### config.mk
export PLATFORM = ihp-sg13g2
export DESIGN_NAME = sel_pack_flat
export DESIGN_NICKNAME = d
export VERILOG_FILES = /design/src/rtl/sel_pack_if.sv /design/src/rtl/sel_pack.sv /design/src/flat_wrapper.sv
export SDC_FILE = /design/constraint.sdc
export NUM_CORES = 1
export LEC_CHECK = 0
export BUFFER_PORTS_ARGS = -buffer_cell sg13g2_buf_2
export CAP_MARGIN = 10
export CORE_ASPECT_RATIO = 1.5
export CORE_MARGIN = 35
export CORE_UTILIZATION = 40
export CTS_BUF_LIST = sg13g2_buf_8
export CTS_CLUSTER_DIAMETER = 60
export DETAILED_ROUTE_END_ITERATION = 8
export SLEW_MARGIN = 20
export SYNTH_ARGS = -nofsm -noshare
export SYNTH_HDL_FRONTEND = slang
export SYNTH_SLANG_ARGS = --single-unit
### constraint.sdc
create_clock -name clk -period 1.5 [get_ports clk]
set_input_delay 0 -clock clk [delete_from_list [all_inputs] [get_ports clk]]
set_output_delay 0 -clock clk [all_outputs]
set_load 0.05 [all_outputs]
### src/rtl/sel_pack_if.sv
// Chunk-in / word-out handshake bundle for sel_pack.
// slave is the assembler side, master is the producer/consumer side.
interface sel_pack_if #(
  parameter int W = 32,
  parameter int N = 4
);
  localparam int OUT_W = W / N;
  localparam int IDX_W = (N > 1) ? $clog2(N) : 1;

  logic             i_in_vld;
  logic [OUT_W-1:0] i_in_dat;
  logic [IDX_W-1:0] i_in_idx;
  logic             o_in_rdy;
  logic             i_clr;
  logic             o_out_vld;
  logic [W-1:0]     o_out_dat;
  logic             i_out_rdy;
  logic             o_dup_err;
  logic             o_idx_err;

  modport slave (
    input  i_in_vld, i_in_dat, i_in_idx, i_clr, i_out_rdy,
    output o_in_rdy, o_out_vld, o_out_dat, o_dup_err, o_idx_err
  );

  modport master (
    output i_in_vld, i_in_dat, i_in_idx, i_clr, i_out_rdy,
    input  o_in_rdy, o_out_vld, o_out_dat, o_dup_err, o_idx_err
  );
endinterface

### src/rtl/sel_pack.sv
// Assembles a W-bit word from N indexed OUT_W-bit chunks arriving in any order;
// the completed word is handed downstream through a registered valid/ready slot.
module sel_pack #(
  parameter int W = 32,
  parameter int N = 4
) (
  input  logic       clk,
  input  logic       arst_n,
  sel_pack_if.slave  bus
);
  localparam int OUT_W = W / N;

  generate
    if (N < 2 || W == 0 || (W % N) != 0) begin : g_bad_param
      $error("sel_pack: W must be a nonzero multiple of N, and N must be >= 2");
    end
  endgenerate

  typedef enum logic {S_FILL = 1'b0, S_HOLD = 1'b1} state_t;

  state_t       r_state, w_state_nx;
  logic [W-1:0] r_bins, w_bins_nx;
  logic [N-1:0] r_mask, w_mask_nx, w_hit;
  logic [W-1:0] r_out_dat, w_out_dat_nx;
  logic         r_out_vld, w_out_vld_nx;
  logic         r_dup_err, w_dup_err_nx;
  logic         r_idx_err, w_idx_err_nx;
  logic [31:0]  w_idx_ext;
  logic         w_idx_ok, w_accept, w_slot_free;

  assign w_idx_ext   = 32'(bus.i_in_idx);
  assign w_accept    = bus.i_in_vld & (r_state == S_FILL);
  assign w_slot_free = ~r_out_vld | bus.i_out_rdy;

  // One-hot bin decode; an index >= N decodes to no bin at all.
  always_comb begin
    w_hit = '0;
    for (int k = 0; k < N; k++) begin
      w_hit[k] = (w_idx_ext == 32'(k));
    end
  end
  assign w_idx_ok = |w_hit;

  always_comb begin
    w_state_nx   = r_state;
    w_bins_nx    = r_bins;
    w_mask_nx    = r_mask;
    w_out_dat_nx = r_out_dat;
    w_out_vld_nx = r_out_vld & ~bus.i_out_rdy;
    w_dup_err_nx = 1'b0;
    w_idx_err_nx = 1'b0;
    case (r_state)
      S_FILL: begin
        if (bus.i_clr) begin
          w_mask_nx = '0;
        end else if (w_accept) begin
          if (!w_idx_ok) begin
            w_idx_err_nx = 1'b1;
          end else begin
            for (int k = 0; k < N; k++) begin
              if (w_hit[k]) w_bins_nx[OUT_W*k +: OUT_W] = bus.i_in_dat;
            end
            w_dup_err_nx = |(w_hit & r_mask);
            w_mask_nx    = r_mask | w_hit;
            if (&w_mask_nx) begin
              if (w_slot_free) begin
                w_out_dat_nx = w_bins_nx;
                w_out_vld_nx = 1'b1;
                w_mask_nx    = '0;
              end else begin
                w_state_nx = S_HOLD;
              end
            end
          end
        end
      end
      S_HOLD: begin
        if (w_slot_free) begin
          w_out_dat_nx = r_bins;
          w_out_vld_nx = 1'b1;
          w_mask_nx    = '0;
          w_state_nx   = S_FILL;
        end
      end
    endcase
  end

  always_ff @(posedge clk or negedge arst_n) begin
    if (!arst_n) begin
      r_state   <= S_FILL;
      r_bins    <= '0;
      r_mask    <= '0;
      r_out_dat <= '0;
      r_out_vld <= 1'b0;
      r_dup_err <= 1'b0;
      r_idx_err <= 1'b0;
    end else begin
      r_state   <= w_state_nx;
      r_bins    <= w_bins_nx;
      r_mask    <= w_mask_nx;
      r_out_dat <= w_out_dat_nx;
      r_out_vld <= w_out_vld_nx;
      r_dup_err <= w_dup_err_nx;
      r_idx_err <= w_idx_err_nx;
    end
  end

  assign bus.o_in_rdy  = (r_state == S_FILL);
  assign bus.o_out_vld = r_out_vld;
  assign bus.o_out_dat = r_out_dat;
  assign bus.o_dup_err = r_dup_err;
  assign bus.o_idx_err = r_idx_err;
endmodule

### src/flat_wrapper.sv
// flat-port wrapper written by rule: the top's interface ports become plain ports
module sel_pack_flat 
#(
  parameter int W = 32,
  parameter int N = 4
)
  (clk, arst_n, bus_i_in_vld, bus_i_in_dat, bus_i_in_idx, bus_i_clr, bus_i_out_rdy, bus_o_in_rdy, bus_o_out_vld, bus_o_out_dat, bus_o_dup_err, bus_o_idx_err);
  sel_pack_if #(.W(W), .N(N)) bus_i ();
  input  logic clk;
  input  logic arst_n;
  input wire logic [$bits(bus_i.i_in_vld)-1:0] bus_i_in_vld;
  input wire logic [$bits(bus_i.i_in_dat)-1:0] bus_i_in_dat;
  input wire logic [$bits(bus_i.i_in_idx)-1:0] bus_i_in_idx;
  input wire logic [$bits(bus_i.i_clr)-1:0] bus_i_clr;
  input wire logic [$bits(bus_i.i_out_rdy)-1:0] bus_i_out_rdy;
  output wire logic [$bits(bus_i.o_in_rdy)-1:0] bus_o_in_rdy;
  output wire logic [$bits(bus_i.o_out_vld)-1:0] bus_o_out_vld;
  output wire logic [$bits(bus_i.o_out_dat)-1:0] bus_o_out_dat;
  output wire logic [$bits(bus_i.o_dup_err)-1:0] bus_o_dup_err;
  output wire logic [$bits(bus_i.o_idx_err)-1:0] bus_o_idx_err;
  assign bus_i.i_in_vld = bus_i_in_vld;
  assign bus_i.i_in_dat = bus_i_in_dat;
  assign bus_i.i_in_idx = bus_i_in_idx;
  assign bus_i.i_clr = bus_i_clr;
  assign bus_i.i_out_rdy = bus_i_out_rdy;
  assign bus_o_in_rdy = bus_i.o_in_rdy;
  assign bus_o_out_vld = bus_i.o_out_vld;
  assign bus_o_out_dat = bus_i.o_out_dat;
  assign bus_o_dup_err = bus_i.o_dup_err;
  assign bus_o_idx_err = bus_i.o_idx_err;
  sel_pack #(.W(W), .N(N)) u_core (.clk(clk), .arst_n(arst_n), .bus(bus_i));
endmodule
==> metrics.md, run 1 <==
| Metric | Value |
|---|---|
| Mapped Area | 6950 um^2 |
| Critical Path Source Type | register |
| Hold Crit Class | in -> async |
| CTS sink count | 71 |
| Placed Area | 7390 um^2 |
| CTS H-tree lvls | 4 |
| Detailed placer's ending HPWL | 11200 um |
| Post-synthesis sequential area ratio | 50.0% |
| Layout filler cell count | 984 |
| Fin crit share | 86.9% |
| WL/cell | 30.6 um |
| Post-synth cell types | 31 |
| WS Path Type | reg -> reg |
| Placer Congestion | 0.500 |
| Setup crit end | u_core.bus.o_out_dat[12]$_DFFE_PN0P_ |
| Post-CTS Setup Inserts | 0 |
| Synthesized net count | 386 |
| Post-placement cell count | 442 |
| CP endpoint kind | register |
| Number of antenna violations at the first check in global routing | 0 |
| Fin crit period | 1.30 ns |
| Overall Global Routing Usage | 4.81% |
| Largest net degree at the start of global routing | 17 |
| CTS Buf Count | 17 |
| Share of layout cells above drive strength 1 | 16.2% |
| Design area | 7870 um^2 |
| Minimum hold slack | 0.0174 ns |
| # nets final | 478 |
| Max-fanout violation count | 1 |
| Leak pwr | 590 nW |
| CTS tree | built |
| Number of I/O pins | 51 |
| Via Count | 3186 |
| Max VDD drop | 3720 uV |
| CORE AREA | 16700 um^2 |
| Final Hold Fails | 0 |
| R2R depth | 5 |
| Post-Place Setup Slack | 0.201 ns |
| Commonest non-fill, non-tap cell in the layout | dfrbpq_1 |
| Failing checks | max-fanout violations |
| Die Ht | 231 um |
| Worst-path maximum fanout | 7 |
| RR Endpoint | u_core.bus.o_out_dat[12]$_DFFE_PN0P_ |
| Critical Path RT | 1.57 ns |
| IO buf count | 49 |
| Setup TNS | 0 ns |
| PnR worst setup slack | 0.197 ns |
| Initial Util | 41.7% |
| Die Wd | 178 um |
| Layout Skew | 0.00954 ns |
| Final std cells w/o fill | 470 |
| Gr ovfl total | 0 |
| Yosys reg bits | 71 |
| Timing startpoint of the critical path | u_core.r_mask[3]$_DFFE_PN0P_ |
| Post-synthesis cell count | 371 |
| Slew @ Worst Pin | 0.380 ns |
| Tap cells | 0 |
| DR DRC count | 0 |
| Max Fclk | 767 MHz |
| Most common flop cell mapped by yosys | dfrbpq_1 |
| FF-to-FF Start | u_core.r_mask[3]$_DFFE_PN0P_ |
| FP Rows | 41 |
| Routed Antenna Nets | 0 |
| Die area | 41100 um^2 |
| Root Buffer | buf_8 |
| Vias in the first global route | 3177 |
| Status | complete, but fails checks |
| First-pass GRT wire length | 22000 um |
| Highest-count cells in the layout ignoring fill and taps | 71 x dfrbpq_1, 52 x nor2_1, 52 x buf_2 |
| Post-CTS Hold Buffers | 2 |
| Mean Syn Cell Area | 18.7 um^2 |
| Via density | 6.78 |
| Arr. time, crit path | 1.37 ns |
| Total of max-cap violations | 0 |
| Resize count post-CTS | 0 |
| # setup viols final | 0 |
| Total of warnings raised by yosys | 1 |
| N_diodes | 0 |
| Worst R2R Setup Slack | 0.20 ns |
| Clk buf depth | 2 |
| RSZ-0062 raised after global routing | no |
| Total power | 4.63 mW |
| P&R area growth vs syn | 13.2% |
| Total Routed Length | 14400 um |
| Pre-antenna DRT Iters | 4 |
| 1st-iter DRT viols | 188 |
| Worst skew pair latency | 0.23 ns |
| Post-Route Utilization | 47.2% |
| PD cells | 588 nW/um^2 |
| Pins over their slew limit | 0 |
| Rel. slew slack | 84.8% |
| Clock-pin slew on the worst setup and hold paths | 0.03 ns |
flip-flops by register name, summed over array words and instances, names as in the netlist:
name                  flops
u_core.bus.o_dup_err      1
u_core.bus.o_out_dat     32
u_core.bus.o_out_vld      1
u_core.r_bins            32
u_core.r_mask             4
u_core.r_state            1
synthesized netlist by cell type, drive strengths merged (3+ instances only):
cell	count	area share, %
a21oi	15	2.0
nor2	54	5.7
inv	13	1.0
dfrbpq	71	50
nor2b	4	0.57
mux2	49	13
nand2b	3	0.39
buf	32	5.8
nand3	9	1.2
and3	17	3.1
nor3	47	6.4
a221oi	34	7.1
o21ai	9	1.2
metal layers:
metal	wire (um)	global-route usage, %	up-vias
Metal1	-	-	1607
Metal2	7670	12.3	1488
Metal3	6190	7.40	91
Metal4	544	0.0105	0
Metal5	0	0	-
critical path, cell delays in order (launching register included):
cell      delay, ns
dfrbpq_1       0.20
nand3b_1       0.15
nor2_1         0.34
buf_1          0.22
nor3_1         0.06
a221oi_1       0.18
logic make-up after synthesis:
family | share of synthesized area, %
AO/OA/AOI/OAI | 10.8
buffers and inverters | 6.86
flip-flops | 50.0
multiplexers | 13.3
other | 0.104
AND/OR/NAND/NOR | 18.9
worst min path at each step:
stage | cells past startpoint | to | slack (ns) | from
global placement | 4 | u_core.r_state$_DFF_PN0_ | 0.23 | bus_i_out_rdy
floorplan | 0 | u_core.bus.o_dup_err$_DFF_PN0_ | 0.1 | arst_n
detailed placement | 4 | u_core.r_state$_DFF_PN0_ | 0.24 | bus_i_out_rdy
CTS | 1 | u_core.r_bins[10]$_DFFE_PN0P_ | 0.009 | arst_n
finish | 1 | u_core.r_bins[10]$_DFFE_PN0P_ | 0.02 | arst_n
global route | 1 | u_core.r_bins[15]$_DFFE_PN0P_ | 0.007 | arst_n
final cells by class:
cell class,instances,area [um^2],share of cell area [%]
flip-flops and latches,71,3480,44.2
multi-input cells,254,2990,38.0
repair buffers,105,875,11.1
clock buffers,17,401,5.09
inverters,13,70.8,0.899
clock inverters,9,49.0,0.622
tie cells,1,7.26,0.0922
power breakdown:
group          internal [mW]  switching [mW]  total (mW)
combinational          0.209           0.195       0.403
sequential              2.80          0.0638        2.87
clock                  0.841           0.518        1.36
(Power assumes the default switching activity.)
==> run 2: changes to the inputs <==
- CORE_UTILIZATION: 40 -> 42
- clock period: 1.5 -> 1.1 ns (I/O delays scaled with it)
==> metrics.md, run 2 (synthesized netlist as in run 1, its figures left out) <==
| Metric | Value |
|---|---|
| Critical path's largest stage delay | 0.20 ns |
| CORE AREA | 15800 um^2 |
| Hold Crit Class | in -> reg |
| Design area | 8480 um^2 |
| Pre-antenna DRT Iters | 4 |
| Clock-pin slew on the worst setup and hold paths | 0.03 ns |
| Max VDD drop | 4860 uV |
| CP endpoint kind | register |
| CTS tree | built |
| Highest-count cells in the layout ignoring fill and taps | 71 x buf_2, 66 x dfrbpq_1, 51 x nor2_1 |
| Tap cells | 0 |
| Fin crit period | 1.15 ns |
| Initial Util | 43.9% |
| Number of antenna violations at the first check in global routing | 0 |
| DR DRC count | 0 |
| Fin crit share | 105% |
| # nets final | 505 |
| Final Hold Fails | 0 |
| Overall Global Routing Usage | 5.12% |
| Clk buf depth | 2 |
| Via Count | 3272 |
| Die Wd | 175 um |
| Minimum hold slack | 0.0289 ns |
| Max-fanout violation count | 1 |
| P&R area growth vs syn | 22.0% |
| CTS sink count | 71 |
| Die area | 39800 um^2 |
| Post-CTS Hold Buffers | 0 |
| CTS H-tree lvls | 4 |
| Detailed placer's ending HPWL | 11500 um |
| FP Rows | 40 |
| Crit path max-delay cell type | dfrbpq_2 |
| Worst-path cell chain | nand3b_1 -> buf_1 -> or2_1 -> and2_2 -> buf_8 -> buf_1 -> a221oi_1 |
| Worst path most repeated cell | buf_1 |
| CTS Buf Count | 17 |
| Worst skew pair latency | 0.23 ns |
| Slew @ Worst Pin | 0.250 ns |
| CP Buf/Inv Count | 3 |
| Pins over their slew limit | 0 |
| Final std cells w/o fill | 497 |
| Critical Path RT | 1.18 ns |
| Commonest non-fill, non-tap cell in the layout | buf_2 |
| CP top delay family | simple AND/OR/NAND/NOR gates |
| Total Routed Length | 15300 um |
| Worst-path maximum fanout | 5 |
| Largest net degree at the start of global routing | 17 |
| IO buf count | 49 |
| Post-Place Setup Slack | -0.0304 ns |
| Share of layout cells above drive strength 1 | 26.6% |
| RSZ-0062 raised after global routing | yes |
| Failing checks | max-fanout violations, negative setup slack |
| # setup viols final | 21 |
| Gr ovfl total | 0 |
| Total of max-cap violations | 0 |
| WL/cell | 30.8 um |
| Root Buffer | buf_8 |
| 1st-iter DRT viols | 228 |
| Critical Path Source Type | register |
| Max Fclk | 870 MHz |
| WS Path Type | reg -> reg |
| Leak pwr | 507 nW |
| Total power | 6.37 mW |
| Layout Skew | 0.00454 ns |
| Arr. time, crit path | 1.23 ns |
| Via density | 6.58 |
| PD cells | 751 nW/um^2 |
| Vias in the first global route | 3345 |
| Routed Antenna Nets | 0 |
| Die Ht | 228 um |
| First-pass GRT wire length | 22900 um |
| Number of I/O pins | 51 |
| Placer Congestion | 0.496 |
| N_diodes | 0 |
| Placed Area | 7770 um^2 |
| Rel. slew slack | 90.0% |
| Post-placement cell count | 459 |
| Status | complete, but fails checks |
| PnR worst setup slack | -0.0497 ns |
-- run 2: cell count changes in the layout (fill, tap and decap cells not counted), sizes merged --
cell and delta:
dlygate4sd3 -2, buf +29
-- run 2: final timing paths --
check | startpoint | to | slack [ns] | cells after the start
min in group asynchronous | arst_n | u_core.bus.o_out_dat[2]$_DFFE_PN0P_ | 0.05 | 1
setup reg to reg | u_core.r_mask[2]$_DFFE_PN0P_ | u_core.bus.o_out_dat[18]$_DFFE_PN0P_ | -0.05 | 7
setup / recovery | u_core.r_mask[2]$_DFFE_PN0P_ | u_core.bus.o_out_dat[18]$_DFFE_PN0P_ | -0.05 | 7
max in group asynchronous | arst_n | u_core.bus.o_out_dat[23]$_DFFE_PN0P_ | 0.68 | 3
hold reg to reg | u_core.r_mask[3]$_DFFE_PN0P_ | u_core.r_mask[3]$_DFFE_PN0P_ | 0.31 | 2
hold / removal | bus_i_clr | u_core.bus.o_dup_err$_DFF_PN0_ | 0.03 | 3
-- run 2: repair_timing --
item | 4_1_cts | 5_1_grt
resized for setup | 10 | 22
hold endpoints to repair | 0 | 0
setup endpoints to repair | 30 | 42
setup buffers | 5 | 7
pin swaps | 5 | 11
-- run 2: power by group --
part	total [mW]	switching (mW)	internal, mW
clock network	1.85	0.708	1.15
logic	0.598	0.275	0.323
registers	3.91	0.0903	3.82
-- run 2: through the flow --
| stage | TNS (ns) | utilization [%] |
|---|---|---|
| 4_1_cts | 0 | 52.4 |
| 6_report | -0.469 | 53.6 |
| 2_1_floorplan | 0 | - |
| 5_1_grt | -2.84 | 53.6 |
| 3_3_place_gp | -0.107 | 49.1 |
| 3_5_place_dp | -0.272 | 49.1 |
-- run 2: routing by layer --
layer	global-route usage [%]	vias up	routed length, um
Metal5	0	-	0
Metal3	8.12	77	6650
Metal4	0	0	525
Metal2	12.9	1531	8120
Metal1	-	1664	-
-- run 2: final cells by class --
class                      instances  area, um^2
fill                             909        7340
multi-input combinational        254        3010
clock buffer                      17         401
clock inverter                     9        49.0
inverter                          13        72.6
timing repair buffer             132        1460
tie                                1        7.26
sequential                        71        3490
-- run 2: tightest hold or removal path: cells and delay by family --
kind	cells	cell delay, ns
buffers and inverters	1	0.06
and+or+nand+nor	2	0.15
